## config.mk

```make
export PLATFORM = ihp-sg13g2
export DESIGN_NAME = pipeline_hazard_unit
export DESIGN_NICKNAME = d
export VERILOG_FILES = /design/src/rtl/hazard_pkg.sv /design/src/rtl/pipeline_hazard_unit_slot_match.sv /design/src/rtl/pipeline_hazard_unit.sv
export SDC_FILE = /design/constraint.sdc
export NUM_CORES = 1
export LEC_CHECK = 0
export ABC_CLOCK_PERIOD_IN_PS = 1400
export BUFFER_PORTS_ARGS = -buffer_cell sg13g2_buf_4
export CAP_MARGIN = 20
export CORE_MARGIN = 22
export CORE_UTILIZATION = 40
export CTS_CLUSTER_DIAMETER = 30
export DETAILED_ROUTE_END_ITERATION = 16
export PLACE_DENSITY = 0.71
export SLEW_MARGIN = 10
export SYNTH_ARGS = -nofsm -noshare
export SYNTH_HDL_FRONTEND = slang
export SYNTH_HIERARCHICAL = 1
export SYNTH_SLANG_ARGS = --single-unit
```

## constraint.sdc

```tcl
create_clock -name clk -period 1.4 [get_ports clk]
set_input_delay 0.35 -clock clk [delete_from_list [all_inputs] [get_ports clk]]
set_output_delay 0.35 -clock clk [all_outputs]
set_load 0.02 [all_outputs]
```

## src/rtl/hazard_pkg.sv

```systemverilog
// Shared types for the hazard unit: in-flight slot record and operand-mux select codes.
package hazard_pkg;

  localparam int unsigned REG_ADDR_WIDTH = 5;

  typedef struct packed {
    logic                      valid;
    logic [REG_ADDR_WIDTH-1:0] rd;
    logic                      reg_write;
    logic                      mem_read;
  } hazard_slot_t;

  // Encodings follow the EX operand-mux input order.
  typedef enum logic [1:0] {
    FWD_REGFILE = 2'd0,
    FWD_MEM     = 2'd1,
    FWD_WB      = 2'd2,
    FWD_RETIRED = 2'd3
  } fwd_sel_e;

endpackage

```

## src/rtl/pipeline_hazard_unit_slot_match.sv

```systemverilog
// True when one in-flight slot will write a given architectural register (x0 never matches).
module slot_match
  import hazard_pkg::*;
(
  input  hazard_slot_t              slot,
  input  logic [REG_ADDR_WIDTH-1:0] reg_idx,
  output logic                      match
);

  // A slot produces r when it is a live register writer targeting a non-zero r.
  always_comb begin
    match = slot.valid && slot.reg_write && (slot.rd == reg_idx) && (slot.rd != '0);
  end

endmodule

```

## src/rtl/pipeline_hazard_unit.sv

```systemverilog
// Tracks EX/MEM/WB/RET destination state; drives registered forwarding selects,
// the load-use stall and branch flush controls.
module pipeline_hazard_unit #(
  parameter int unsigned REG_ADDR_WIDTH = hazard_pkg::REG_ADDR_WIDTH,
  parameter int unsigned FWD_SEL_WIDTH  = 2
) (
  input  logic                      clk,
  input  logic                      reset_n,
  input  logic                      pipeline_enable,
  input  logic                      decode_valid,
  input  logic [REG_ADDR_WIDTH-1:0] decode_rs1,
  input  logic [REG_ADDR_WIDTH-1:0] decode_rs2,
  input  logic [REG_ADDR_WIDTH-1:0] decode_rd,
  input  logic                      decode_uses_rs1,
  input  logic                      decode_uses_rs2,
  input  logic                      decode_reg_write,
  input  logic                      decode_mem_read,
  input  logic                      branch_taken,
  output logic [FWD_SEL_WIDTH-1:0]  fwd_sel_rs1,
  output logic [FWD_SEL_WIDTH-1:0]  fwd_sel_rs2,
  output logic                      stall_fetch_decode,
  output logic                      flush_decode,
  output logic                      flush_execute
);

  import hazard_pkg::*;

  hazard_slot_t ex_q, ex_d, mem_q, mem_d, wb_q, wb_d, ret_q, ret_d;
  fwd_sel_e     fwd_sel_rs1_q, fwd_sel_rs1_d, fwd_sel_rs2_q, fwd_sel_rs2_d;

  logic ex_rs1, ex_rs2, mem_rs1, mem_rs2, wb_rs1, wb_rs2;
  logic load_use;

  // Current EX/MEM/WB become next MEM/WB/RET, so they map to codes 1/2/3.
  slot_match u_ex_rs1  (.slot(ex_q),  .reg_idx(decode_rs1), .match(ex_rs1));
  slot_match u_ex_rs2  (.slot(ex_q),  .reg_idx(decode_rs2), .match(ex_rs2));
  slot_match u_mem_rs1 (.slot(mem_q), .reg_idx(decode_rs1), .match(mem_rs1));
  slot_match u_mem_rs2 (.slot(mem_q), .reg_idx(decode_rs2), .match(mem_rs2));
  slot_match u_wb_rs1  (.slot(wb_q),  .reg_idx(decode_rs1), .match(wb_rs1));
  slot_match u_wb_rs2  (.slot(wb_q),  .reg_idx(decode_rs2), .match(wb_rs2));

  // Hazard controls: branch overrides the load-use stall; everything is quiet while disabled.
  always_comb begin
    load_use = decode_valid && ex_q.mem_read &&
               ((decode_uses_rs1 && ex_rs1) || (decode_uses_rs2 && ex_rs2));
    stall_fetch_decode = pipeline_enable && load_use && !branch_taken;
    flush_decode       = pipeline_enable && branch_taken;
    flush_execute      = pipeline_enable && (load_use || branch_taken);
  end

  // Slot shift and forwarding-select computation for the instruction entering EX.
  always_comb begin
    ex_d          = ex_q;
    mem_d         = mem_q;
    wb_d          = wb_q;
    ret_d         = ret_q;
    fwd_sel_rs1_d = fwd_sel_rs1_q;
    fwd_sel_rs2_d = fwd_sel_rs2_q;
    if (pipeline_enable) begin
      ret_d         = wb_q;
      wb_d          = mem_q;
      mem_d         = ex_q;
      ex_d          = '0;
      fwd_sel_rs1_d = FWD_REGFILE;
      fwd_sel_rs2_d = FWD_REGFILE;
      if (decode_valid && !load_use && !branch_taken) begin
        ex_d.valid     = 1'b1;
        ex_d.rd        = decode_rd;
        ex_d.reg_write = decode_reg_write;
        ex_d.mem_read  = decode_mem_read;
        // Youngest producer wins: MEM > WB > RET > regfile.
        if (decode_uses_rs1) begin
          if (ex_rs1)       fwd_sel_rs1_d = FWD_MEM;
          else if (mem_rs1) fwd_sel_rs1_d = FWD_WB;
          else if (wb_rs1)  fwd_sel_rs1_d = FWD_RETIRED;
        end
        if (decode_uses_rs2) begin
          if (ex_rs2)       fwd_sel_rs2_d = FWD_MEM;
          else if (mem_rs2) fwd_sel_rs2_d = FWD_WB;
          else if (wb_rs2)  fwd_sel_rs2_d = FWD_RETIRED;
        end
      end
    end
  end

  // State registers; reset discards every in-flight slot immediately.
  always_ff @(posedge clk or negedge reset_n) begin
    if (!reset_n) begin
      ex_q          <= '0;
      mem_q         <= '0;
      wb_q          <= '0;
      ret_q         <= '0;
      fwd_sel_rs1_q <= FWD_REGFILE;
      fwd_sel_rs2_q <= FWD_REGFILE;
    end else begin
      ex_q          <= ex_d;
      mem_q         <= mem_d;
      wb_q          <= wb_d;
      ret_q         <= ret_d;
      fwd_sel_rs1_q <= fwd_sel_rs1_d;
      fwd_sel_rs2_q <= fwd_sel_rs2_d;
    end
  end

  assign fwd_sel_rs1 = fwd_sel_rs1_q;
  assign fwd_sel_rs2 = fwd_sel_rs2_q;

endmodule

```

==> impl_metrics.env, run 1 <==
export IMPL_outcome="finished with violations"
export IMPL_failed_checks="setup timing"
export IMPL_worstPathCellList="xnor2_1 -> nand3_1 -> nor3_2 -> a22oi_1 -> nand3b_1 -> nand2b_1 -> and2_2 -> buf_8"
export IMPL_fanout_violations=0
export IMPL_drc=0
export IMPL_dr_wl_metal4_um=112
export IMPL_grt_pass1_wl_um=9250
export IMPL_io_buffer_count=30
export IMPL_hold_path_class="flop to flop"
export IMPL_placed_area_mm2=0.00335
export IMPL_dp_hpwl_um=4540
export IMPL_crit_path_start_kind="flop"
export IMPL_switching_share=0.178
export IMPL_seqPwrFrac=0.678
export IMPL_clk_pin_slew_ns=0.05
export IMPL_worst_slack_ns=-0.262
export IMPL_fin_skew_ns=0.00653
export IMPL_drv_slew=0
export IMPL_grt_overflow=0
export IMPL_setup_tns_final_ns=-0.480
export IMPL_die_x_um=127
export IMPL_stdcell_area_mm2=0.00354
export IMPL_power_switching_uw=291
export IMPL_yosysWarnings=9
export IMPL_drt_initial_drc_count=101
export IMPL_h_tree_depth=2
export IMPL_firstDrtPassIters=4
export IMPL_initial_utilization=0.419
export IMPL_postSynthAreaPerCell_um2=17.8
export IMPL_antenna_cells=0
export IMPL_peakVddDrop_uv=4420
export IMPL_power_total_mw=1.63
export IMPL_gp_congestion=0.497
export IMPL_wl_metal3_um=2290
export IMPL_arrival_ns=1.31
export IMPL_clock_path_buffers=2
export IMPL_cp_max_fo=6
export IMPL_clkPwrFrac=0.183
export IMPL_tritoncts="done"
export IMPL_metal2_length_um=3350
export IMPL_synth_area_mm2=0.00273
export IMPL_fmax_mhz=602
export IMPL_critPathRequiredTime_ns=1.05
export IMPL_cts_hold_buf=0
export IMPL_via_per_inst=5.84
export IMPL_grt_max_degree=9
export IMPL_clk_latency_ns=0.20
export IMPL_die_area_mm2=0.0160
export IMPL_worstMarginPinSlew_ns=0.230
export IMPL_num_vias=1326
export IMPL_timing_final_crit_share=1.19
export IMPL_root_buffer="buf_4"
export IMPL_hold_viol=0
export IMPL_rsz0062_at_grt="true"
export IMPL_grt_total_usage=0.0527
export IMPL_wirelength_um=5750
export IMPL_slew_headroom=0.908
export IMPL_criticalPathCategory="flop to primary output"
export IMPL_numCtsBuffers=5
export IMPL_power_density_mw_per_mm2=461
export IMPL_max_cap_violations=0
export IMPL_core_area_mm2=0.00652
export IMPL_die_h_um=127
export IMPL_ant_nets=0
export IMPL_cts_sinks=26
export IMPL_antenna_found_initial=0
export IMPL_row_count=21
export IMPL_final_nets=251
export IMPL_area_growth_pct=29.8
export IMPL_crit_path_top_delay_cell="dfrbpq_2"
export IMPL_drive_above_1_share=0.194
export IMPL_min_period_ns=1.66
export IMPL_critPathCaptureType="primary output"
export IMPL_synth_nets=177
export IMPL_p_leak_nw=208
export IMPL_synth_cells=153
export IMPL_wl_per_cell_um=25.3
export IMPL_slowest_delay_ns=0.22
export IMPL_num_io_pins=31
export IMPL_finalSetupViolCount=2
export IMPL_combPwrFrac=0.139
export IMPL_grt_pass1_vias=1417
export IMPL_tap_cell_count=0
export IMPL_power_internal_mw=1.34
==> flip-flops by register name, summed over array words and instances (netlist names) <==
| register | flops |
|---|---|
| wb_q | 7 |
| mem_q | 7 |
| fwd_sel_rs2 | 2 |
| fwd_sel_rs1 | 2 |
| ex_q | 8 |
==> cell type report <==
cell class	instances	area, um^2
Clock buffer	5	72.6
Fill cell	363	2970
Multi-Input combinational cell	113	1380
Clock inverter	2	10.9
Timing Repair Buffer	71	742
Sequential cell	26	1280
Inverter	10	54.4
==> layout by cell type (no fill, tap or decap) <==
cell type  instances
nor3_1             4
and2_2             2
a21oi_2            1
nand4_1            6
or4_1              6
inv_1             12
a21oi_1            7
buf_1             41
and2_1             2
a22oi_1            1
mux2_1            14
buf_4             34
nor3_2             2
xnor2_1           24
buf_8              1
or2_1              1
nand3_1            8
dfrbpq_2           4
a21o_1             7
nor2b_1           10
dfrbpq_1          22
nand2b_1          11
o21ai_1            6
nand3b_1           1
==> worst paths after layout <==
kind / start / to / slack (ns) / cells past startpoint
max: ex_q[4] / flush_execute / -0.26 / 8
min in group asynchronous: reset_n / mem_q[7] / 0.36 / 1
min reg2reg: fwd_sel_rs2[1] / fwd_sel_rs2[1] / 0.30 / 2
max reg2reg: ex_q[4] / ex_q[1] / 0.04 / 8
min: fwd_sel_rs2[1] / fwd_sel_rs2[1] / 0.30 / 2
max in group asynchronous: reset_n / wb_q[7] / 0.74 / 2
==> metal layers <==
metal,up-vias,part of all wire,global-route usage
Metal5,-,0,0
Metal4,0,0.019,0.00208
Metal3,24,0.40,0.0736
Metal2,602,0.58,0.145
Metal1,700,-,-
==> timing repair <==
item / in CTS / in global routing
setup endpoints to repair: 10 / 14
pin swaps: 20 / 6
gates resized for setup: 8 / 0
setup buffers: 19 / 6
==> power groups by stage <==
stage	Clock (mW)	Combinational, mW	Sequential (mW)
4_1_cts	0.307	0.225	1.11
6_report	0.298	0.227	1.11
2_1_floorplan	0	0.128	1.11
3_5_place_dp	0	0.217	1.12
3_3_place_gp	0	0.209	1.12
5_1_grt	0.326	0.250	1.11
==> stage by stage <==
step           hold slack (ns)  worst slack (ns)  cells   util
2_1_floorplan            0.309           -0.0432    153      -
3_3_place_gp             0.286            -0.211    208  0.514
3_5_place_dp             0.288            -0.244    208  0.514
4_1_cts                  0.303            -0.221    226  0.543
5_1_grt                  0.323            -0.347    227  0.544
6_report                 0.301            -0.262    227  0.544
==> worst max-delay path, delay by kind of cell, from the launching register on <==
family / cells / cell delay [ns]
AO/OA/AOI/OAI: 1 / 0.10
XOR/XNOR: 1 / 0.10
buffers and inverters: 1 / 0.07
flip-flops: 1 / 0.22
AND/OR/NAND/NOR: 5 / 0.62
Note: power is estimated with default switching activity, not from simulation.
==> inputs of run 2 (changes only) <==
Settings changed: ABC_CLOCK_PERIOD_IN_PS 1400 to 2000, PLACE_DENSITY 0.71 to 0.69.
Clock period 1.4 ns to 2 ns, I/O delays scaled along.
==> impl_metrics.env, run 2 (synthesis results as in run 1) <==
export IMPL_antenna_cells=0
export IMPL_fin_skew_ns=0.00493
export IMPL_reg2reg_depth=9
export IMPL_initial_utilization=0.419
export IMPL_die_x_um=127
export IMPL_power_density_mw_per_mm2=338
export IMPL_r2r_start="ex_q[6]"
export IMPL_gp_congestion=0.519
export IMPL_root_buffer="buf_4"
export IMPL_cp_max_fo=3
export IMPL_grt_pass1_vias=1347
export IMPL_num_io_pins=31
export IMPL_finalSetupViolCount=0
export IMPL_power_internal_uw=929
export IMPL_crit_path_start_kind="primary input"
export IMPL_power_switching_uw=195
export IMPL_switching_share=0.173
export IMPL_wl_metal3_um=2540
export IMPL_final_nets=224
export IMPL_arrival_ns=1.43
export IMPL_hold_path_class="flop to flop"
export IMPL_holdPathStages=2
export IMPL_hold_start="fwd_sel_rs2[1]"
export IMPL_via_per_inst=6.07
export IMPL_power_total_mw=1.12
export IMPL_h_tree_depth=2
export IMPL_nFillCells=386
export IMPL_fmax_mhz=519
export IMPL_layout_commonest_cell="buf_4"
export IMPL_peakVddDrop_uv=3880
export IMPL_hold_viol=0
export IMPL_hold_end="fwd_sel_rs2[1]"
export IMPL_clock_path_buffers=2
export IMPL_grt_max_degree=9
export IMPL_top_register="ex_q"
export IMPL_firstDrtPassIters=4
export IMPL_area_growth_pct=21.7
export IMPL_min_period_ns=1.93
export IMPL_outcome="completed"
export IMPL_die_h_um=127
export IMPL_timing_final_crit_share=0.964
export IMPL_slew_headroom=0.907
export IMPL_wl_per_cell_um=26.7
export IMPL_critPathCaptureType="primary output"
export IMPL_antenna_found_initial=0
export IMPL_tap_cell_count=0
export IMPL_drive_above_1_share=0.185
export IMPL_wirelength_um=5350
export IMPL_reg2reg_slack_ns=0.55
export IMPL_clk_pin_slew_ns=0.05
export IMPL_die_area_mm2=0.0160
export IMPL_seqPwrFrac=0.689
export IMPL_clkPwrFrac=0.184
export IMPL_ant_nets=0
export IMPL_max_cap_violations=0
export IMPL_setup_tns_final_ns=0
export IMPL_worstMarginPinSlew_ns=0.233
export IMPL_dr_wl_metal4_um=136
export IMPL_grt_pass1_wl_um=8840
export IMPL_grt_overflow=0
export IMPL_p_leak_nw=217
export IMPL_dp_hpwl_um=4300
export IMPL_clk_latency_ns=0.20
export IMPL_worstReg2RegEnd="ex_q[2]"
export IMPL_largest_register_ff_count=8
export IMPL_fanout_violations=0
export IMPL_final_cell_mix="35 x buf_4, 26 x dfrbpq_1, 24 x xnor2_1"
export IMPL_io_buffer_count=30
export IMPL_reg_largest_list="ex_q: 8 flops, mem_q: 7 flops, wb_q: 7 flops"
export IMPL_drv_slew=0
export IMPL_drc=0
export IMPL_grt_total_usage=0.0497
export IMPL_criticalPathCategory="primary input to primary output"
export IMPL_core_area_mm2=0.00652
export IMPL_row_count=21
export IMPL_tritoncts="done"
export IMPL_critPathRequiredTime_ns=1.50
export IMPL_cts_sinks=26
export IMPL_num_vias=1213
export IMPL_combPwrFrac=0.127
export IMPL_drt_initial_drc_count=79
export IMPL_metal2_length_um=2670
export IMPL_numCtsBuffers=5
run 2: changes by cell type in the layout (fill, tap and decap cells not counted):
cell      previous run  this run
a21oi_2              1         0
a21oi_1              7         8
dfrbpq_2             4         0
buf_4               34        35
dfrbpq_1            22        26
and2_2               2         0
buf_1               41        14
buf_8                1         0
and2_1               2         4
run 2: routing by layer:
metal / global-route usage / part of all wire / vias up
Metal1: - / - / 645
Metal2: 0.124 / 0.50 / 541
Metal3: 0.0803 / 0.48 / 27
Metal4: 0 / 0.025 / 0
Metal5: 0 / 0 / -
run 2: final cells by class:
class | count | area, um^2 | area share
multi-input combinational | 113 | 1370 | 0.413
sequential | 26 | 1270 | 0.384
timing repair buffer | 44 | 537 | 0.162
clock buffer | 5 | 72.6 | 0.0219
inverter | 10 | 54.4 | 0.0164
clock inverter | 2 | 10.9 | 0.00328
run 2: worst max-delay path, stage by stage:
cell and delay (ns):
buf_4 0.08, xnor2_1 0.09, nand4_1 0.14, nor3_2 0.12
a22oi_1 0.07, nand3b_1 0.15, nand2b_1 0.07, and2_1 0.10
buf_4 0.10
run 2: power groups by stage:
stage,Clock (mW),Sequential (mW),Combinational (mW)
4_1_cts,0.215,0.775,0.142
6_report,0.207,0.775,0.142
2_1_floorplan,0,0.775,0.0886
5_1_grt,0.230,0.779,0.157
3_3_place_gp,0,0.782,0.138
3_5_place_dp,0,0.785,0.141
run 2: per-stage QoR:
step                      cells  worst slack (ns)   util  hold slack, ns  instance area, um^2
after floorplan             153             0.169      -           0.309                 2730
after global placement      191            0.0327  0.492           0.292                 3210
after detailed placement    191           0.00354  0.492           0.288                 3210
after CTS                   198            0.0147  0.506           0.302                 3300
after global routing        200          -0.00731  0.510           0.325                 3320
final                       200            0.0723  0.510           0.304                 3320
run 2: what timing repair did:
| item | 4_1_cts | 5_1_grt |
|---|---|---|
| hold buffers | 0 | 0 |
| resized for setup | 1 | 1 |
| cloned | 0 | 0 |
| setup endpoints to repair | 1 | 2 |
| pin swaps | 0 | 3 |
| setup buffers | 0 | 2 |
run 2: how the worst max path moves through the flow:
stage                        startpoint             to  slack, ns  depth (start not counted)
after global placement    decode_rs1[3]  flush_execute       0.03                          9
final                     decode_rs2[3]  flush_execute       0.07                          9
after global routing      decode_rs1[2]  flush_execute     -0.007                          9
after CTS                 decode_rs2[3]  flush_execute       0.01                          9
after floorplan           decode_rs1[3]  flush_execute       0.17                          7
after detailed placement  decode_rs1[3]  flush_execute      0.004                          9
==> inputs of run 3 (changes only) <==
Settings changed: CORE_UTILIZATION 40 to 60, PLACE_DENSITY 0.69 to 0.94.
==> impl_metrics.env, run 3 (synthesis results as in run 1) <==
export IMPL_outcome="completed"
export IMPL_clk_latency_ns=0.21
export IMPL_reg2reg_slack_ns=0.48
export IMPL_antenna_found_initial=0
export IMPL_fmax_mhz=516
export IMPL_reg2reg_depth=9
export IMPL_critPathRequiredTime_ns=1.50
export IMPL_crit_path_top_delay_cell="nand3b_1"
export IMPL_gp_congestion=0.548
export IMPL_worst_path_dominant_cell_family="simple AND/OR/NAND/NOR gates"
export IMPL_wl_per_cell_um=27.2
export IMPL_grt_pass1_vias=1286
export IMPL_final_nets=224
export IMPL_grt_total_usage=0.0636
export IMPL_die_h_um=111
export IMPL_area_growth_pct=22.7
export IMPL_slowest_delay_ns=0.16
export IMPL_core_area_mm2=0.00432
export IMPL_hold_start="fwd_sel_rs1[1]"
export IMPL_fanout_violations=0
export IMPL_layout_commonest_cell="dfrbpq_1"
export IMPL_wirelength_um=5430
export IMPL_clock_path_buffers=2
export IMPL_placed_area_mm2=0.00320
export IMPL_tritoncts="done"
export IMPL_drt_initial_drc_count=105
export IMPL_firstDrtPassIters=4
export IMPL_finalSetupViolCount=0
export IMPL_reg_largest_list="ex_q: 8 flops, mem_q: 7 flops, wb_q: 7 flops"
export IMPL_stdcell_count=200
export IMPL_grt_max_degree=9
export IMPL_stdcell_area_mm2=0.00335
export IMPL_criticalPathCategory="primary input to primary output"
export IMPL_drive_above_1_share=0.190
export IMPL_holdPathStages=2
export IMPL_worstPathCellList="buf_4 -> xnor2_1 -> nand3_1 -> nor3_2 -> a22oi_1 -> nand3b_1 -> nand2b_1 -> and2_1 -> buf_8"
export IMPL_worstMarginPinSlew_ns=0.240
export IMPL_r2r_start="ex_q[5]"
export IMPL_num_io_pins=31
export IMPL_clkPwrFrac=0.151
export IMPL_critPathCaptureType="primary output"
export IMPL_top_register="ex_q"
export IMPL_crit_path_start_kind="primary input"
export IMPL_slew_headroom=0.904
export IMPL_row_count=17
export IMPL_ant_nets=0
export IMPL_switching_share=0.181
export IMPL_p_leak_nw=84.4
export IMPL_power_switching_uw=196
export IMPL_timing_final_crit_share=0.970
export IMPL_fin_skew_ns=0.00870
export IMPL_numCtsBuffers=5
export IMPL_antenna_cells=0
export IMPL_dpl_cell_count=190
export IMPL_hold_path_class="flop to flop"
export IMPL_cp_max_fo=3
export IMPL_cts_hold_buf=0
export IMPL_drv_slew=0
export IMPL_dp_hpwl_um=4280
export IMPL_grt_overflow=0
export IMPL_max_cap_violations=0
export IMPL_largest_register_ff_count=8
export IMPL_cts_sinks=26
export IMPL_hold_viol=0
export IMPL_arrival_ns=1.44
export IMPL_clk_pin_slew_ns=0.08
export IMPL_path_buf_inv=2
export IMPL_via_per_inst=6.27
export IMPL_num_vias=1253
export IMPL_min_period_ns=1.94
export IMPL_power_density_mw_per_mm2=324
export IMPL_h_tree_depth=2
export IMPL_die_area_mm2=0.0124
export IMPL_grt_pass1_wl_um=8660
export IMPL_final_cell_mix="25 x dfrbpq_1, 24 x buf_4, 24 x xnor2_1"
export IMPL_io_buffer_count=30
export IMPL_initial_utilization=0.632
export IMPL_power_internal_uw=887
export IMPL_seqPwrFrac=0.710
export IMPL_die_x_um=111
export IMPL_tap_cell_count=0
export IMPL_combPwrFrac=0.139
export IMPL_drc=0
export IMPL_hold_end="fwd_sel_rs1[1]"
export IMPL_root_buffer="buf_2"
export IMPL_worstReg2RegEnd="ex_q[3]"
export IMPL_peakVddDrop_uv=1320
==> run 3: cell count changes in the layout (fill, tap and decap cells not counted) <==
cell / previous run / this run
buf_8: 0 / 6
buf_2: 0 / 5
dfrbpq_2: 0 / 1
buf_4: 35 / 24
dfrbpq_1: 26 / 25
==> run 3: layer usage <==
layer	global-route usage	wire length (um)	vias to the layer above
Metal5	0	0	-
Metal4	0.00352	219	0
Metal3	0.0950	2480	46
Metal2	0.166	2730	566
Metal1	-	-	641
==> run 3: cell type report <==
class	count	area (um^2)
Clock buffer	5	45.4
Clock inverter	2	10.9
Fill cell	182	969
Inverter	10	54.4
Multi-Input combinational cell	113	1370
Sequential cell	26	1280
Timing Repair Buffer	44	591
==> run 3: metrics by stage <==
step	util	setup WS [ns]	setup TNS [ns]	total power [mW]	hold slack (ns)
2_1_floorplan	-	0.169	0	0.863	0.309
3_3_place_gp	0.741	0.0112	0	0.916	0.288
3_5_place_dp	0.741	-0.0235	-0.0235	0.926	0.292
4_1_cts	0.756	0.000869	0	1.08	0.315
5_1_grt	0.776	-0.00773	-0.00773	1.12	0.339
6_report	0.776	0.0602	0	1.08	0.313
==> run 3: worst max path at each step <==
stage                     slack [ns]          start  depth (start not counted)       endpoint
after floorplan                 0.17  decode_rs1[3]                          7  flush_execute
after global placement          0.01  decode_rs1[3]                          9  flush_execute
after detailed placement       -0.02  decode_rs1[3]                          9  flush_execute
after CTS                     0.0009  decode_rs2[3]                          9  flush_execute
after global routing          -0.008        ex_q[5]                          8  flush_execute
final                           0.06  decode_rs1[4]                          9  flush_execute
==> run 3: what timing repair did <==
| action | in CTS | in global routing |
|---|---|---|
| pin swaps | 0 | 7 |
| endpoints found under the setup margin | 1 | 2 |
| setup buffers | 0 | 3 |
| resized for setup | 1 | 8 |
==> run 3: tightest hold or removal path, delay by kind of cell, from the launching register on <==
family,cells,cell delay [ns]
AO/OA/AOI/OAI,1,0.04
AND/OR/NAND/NOR,1,0.04
flip-flops,1,0.20
==> run 3: power groups by stage <==
stage | Clock (mW) | Combinational [mW] | Sequential [mW]
2_1_floorplan | 0 | 0.0886 | 0.775
3_3_place_gp | 0 | 0.135 | 0.781
3_5_place_dp | 0 | 0.142 | 0.784
4_1_cts | 0.166 | 0.143 | 0.768
5_1_grt | 0.184 | 0.163 | 0.772
6_report | 0.164 | 0.151 | 0.769
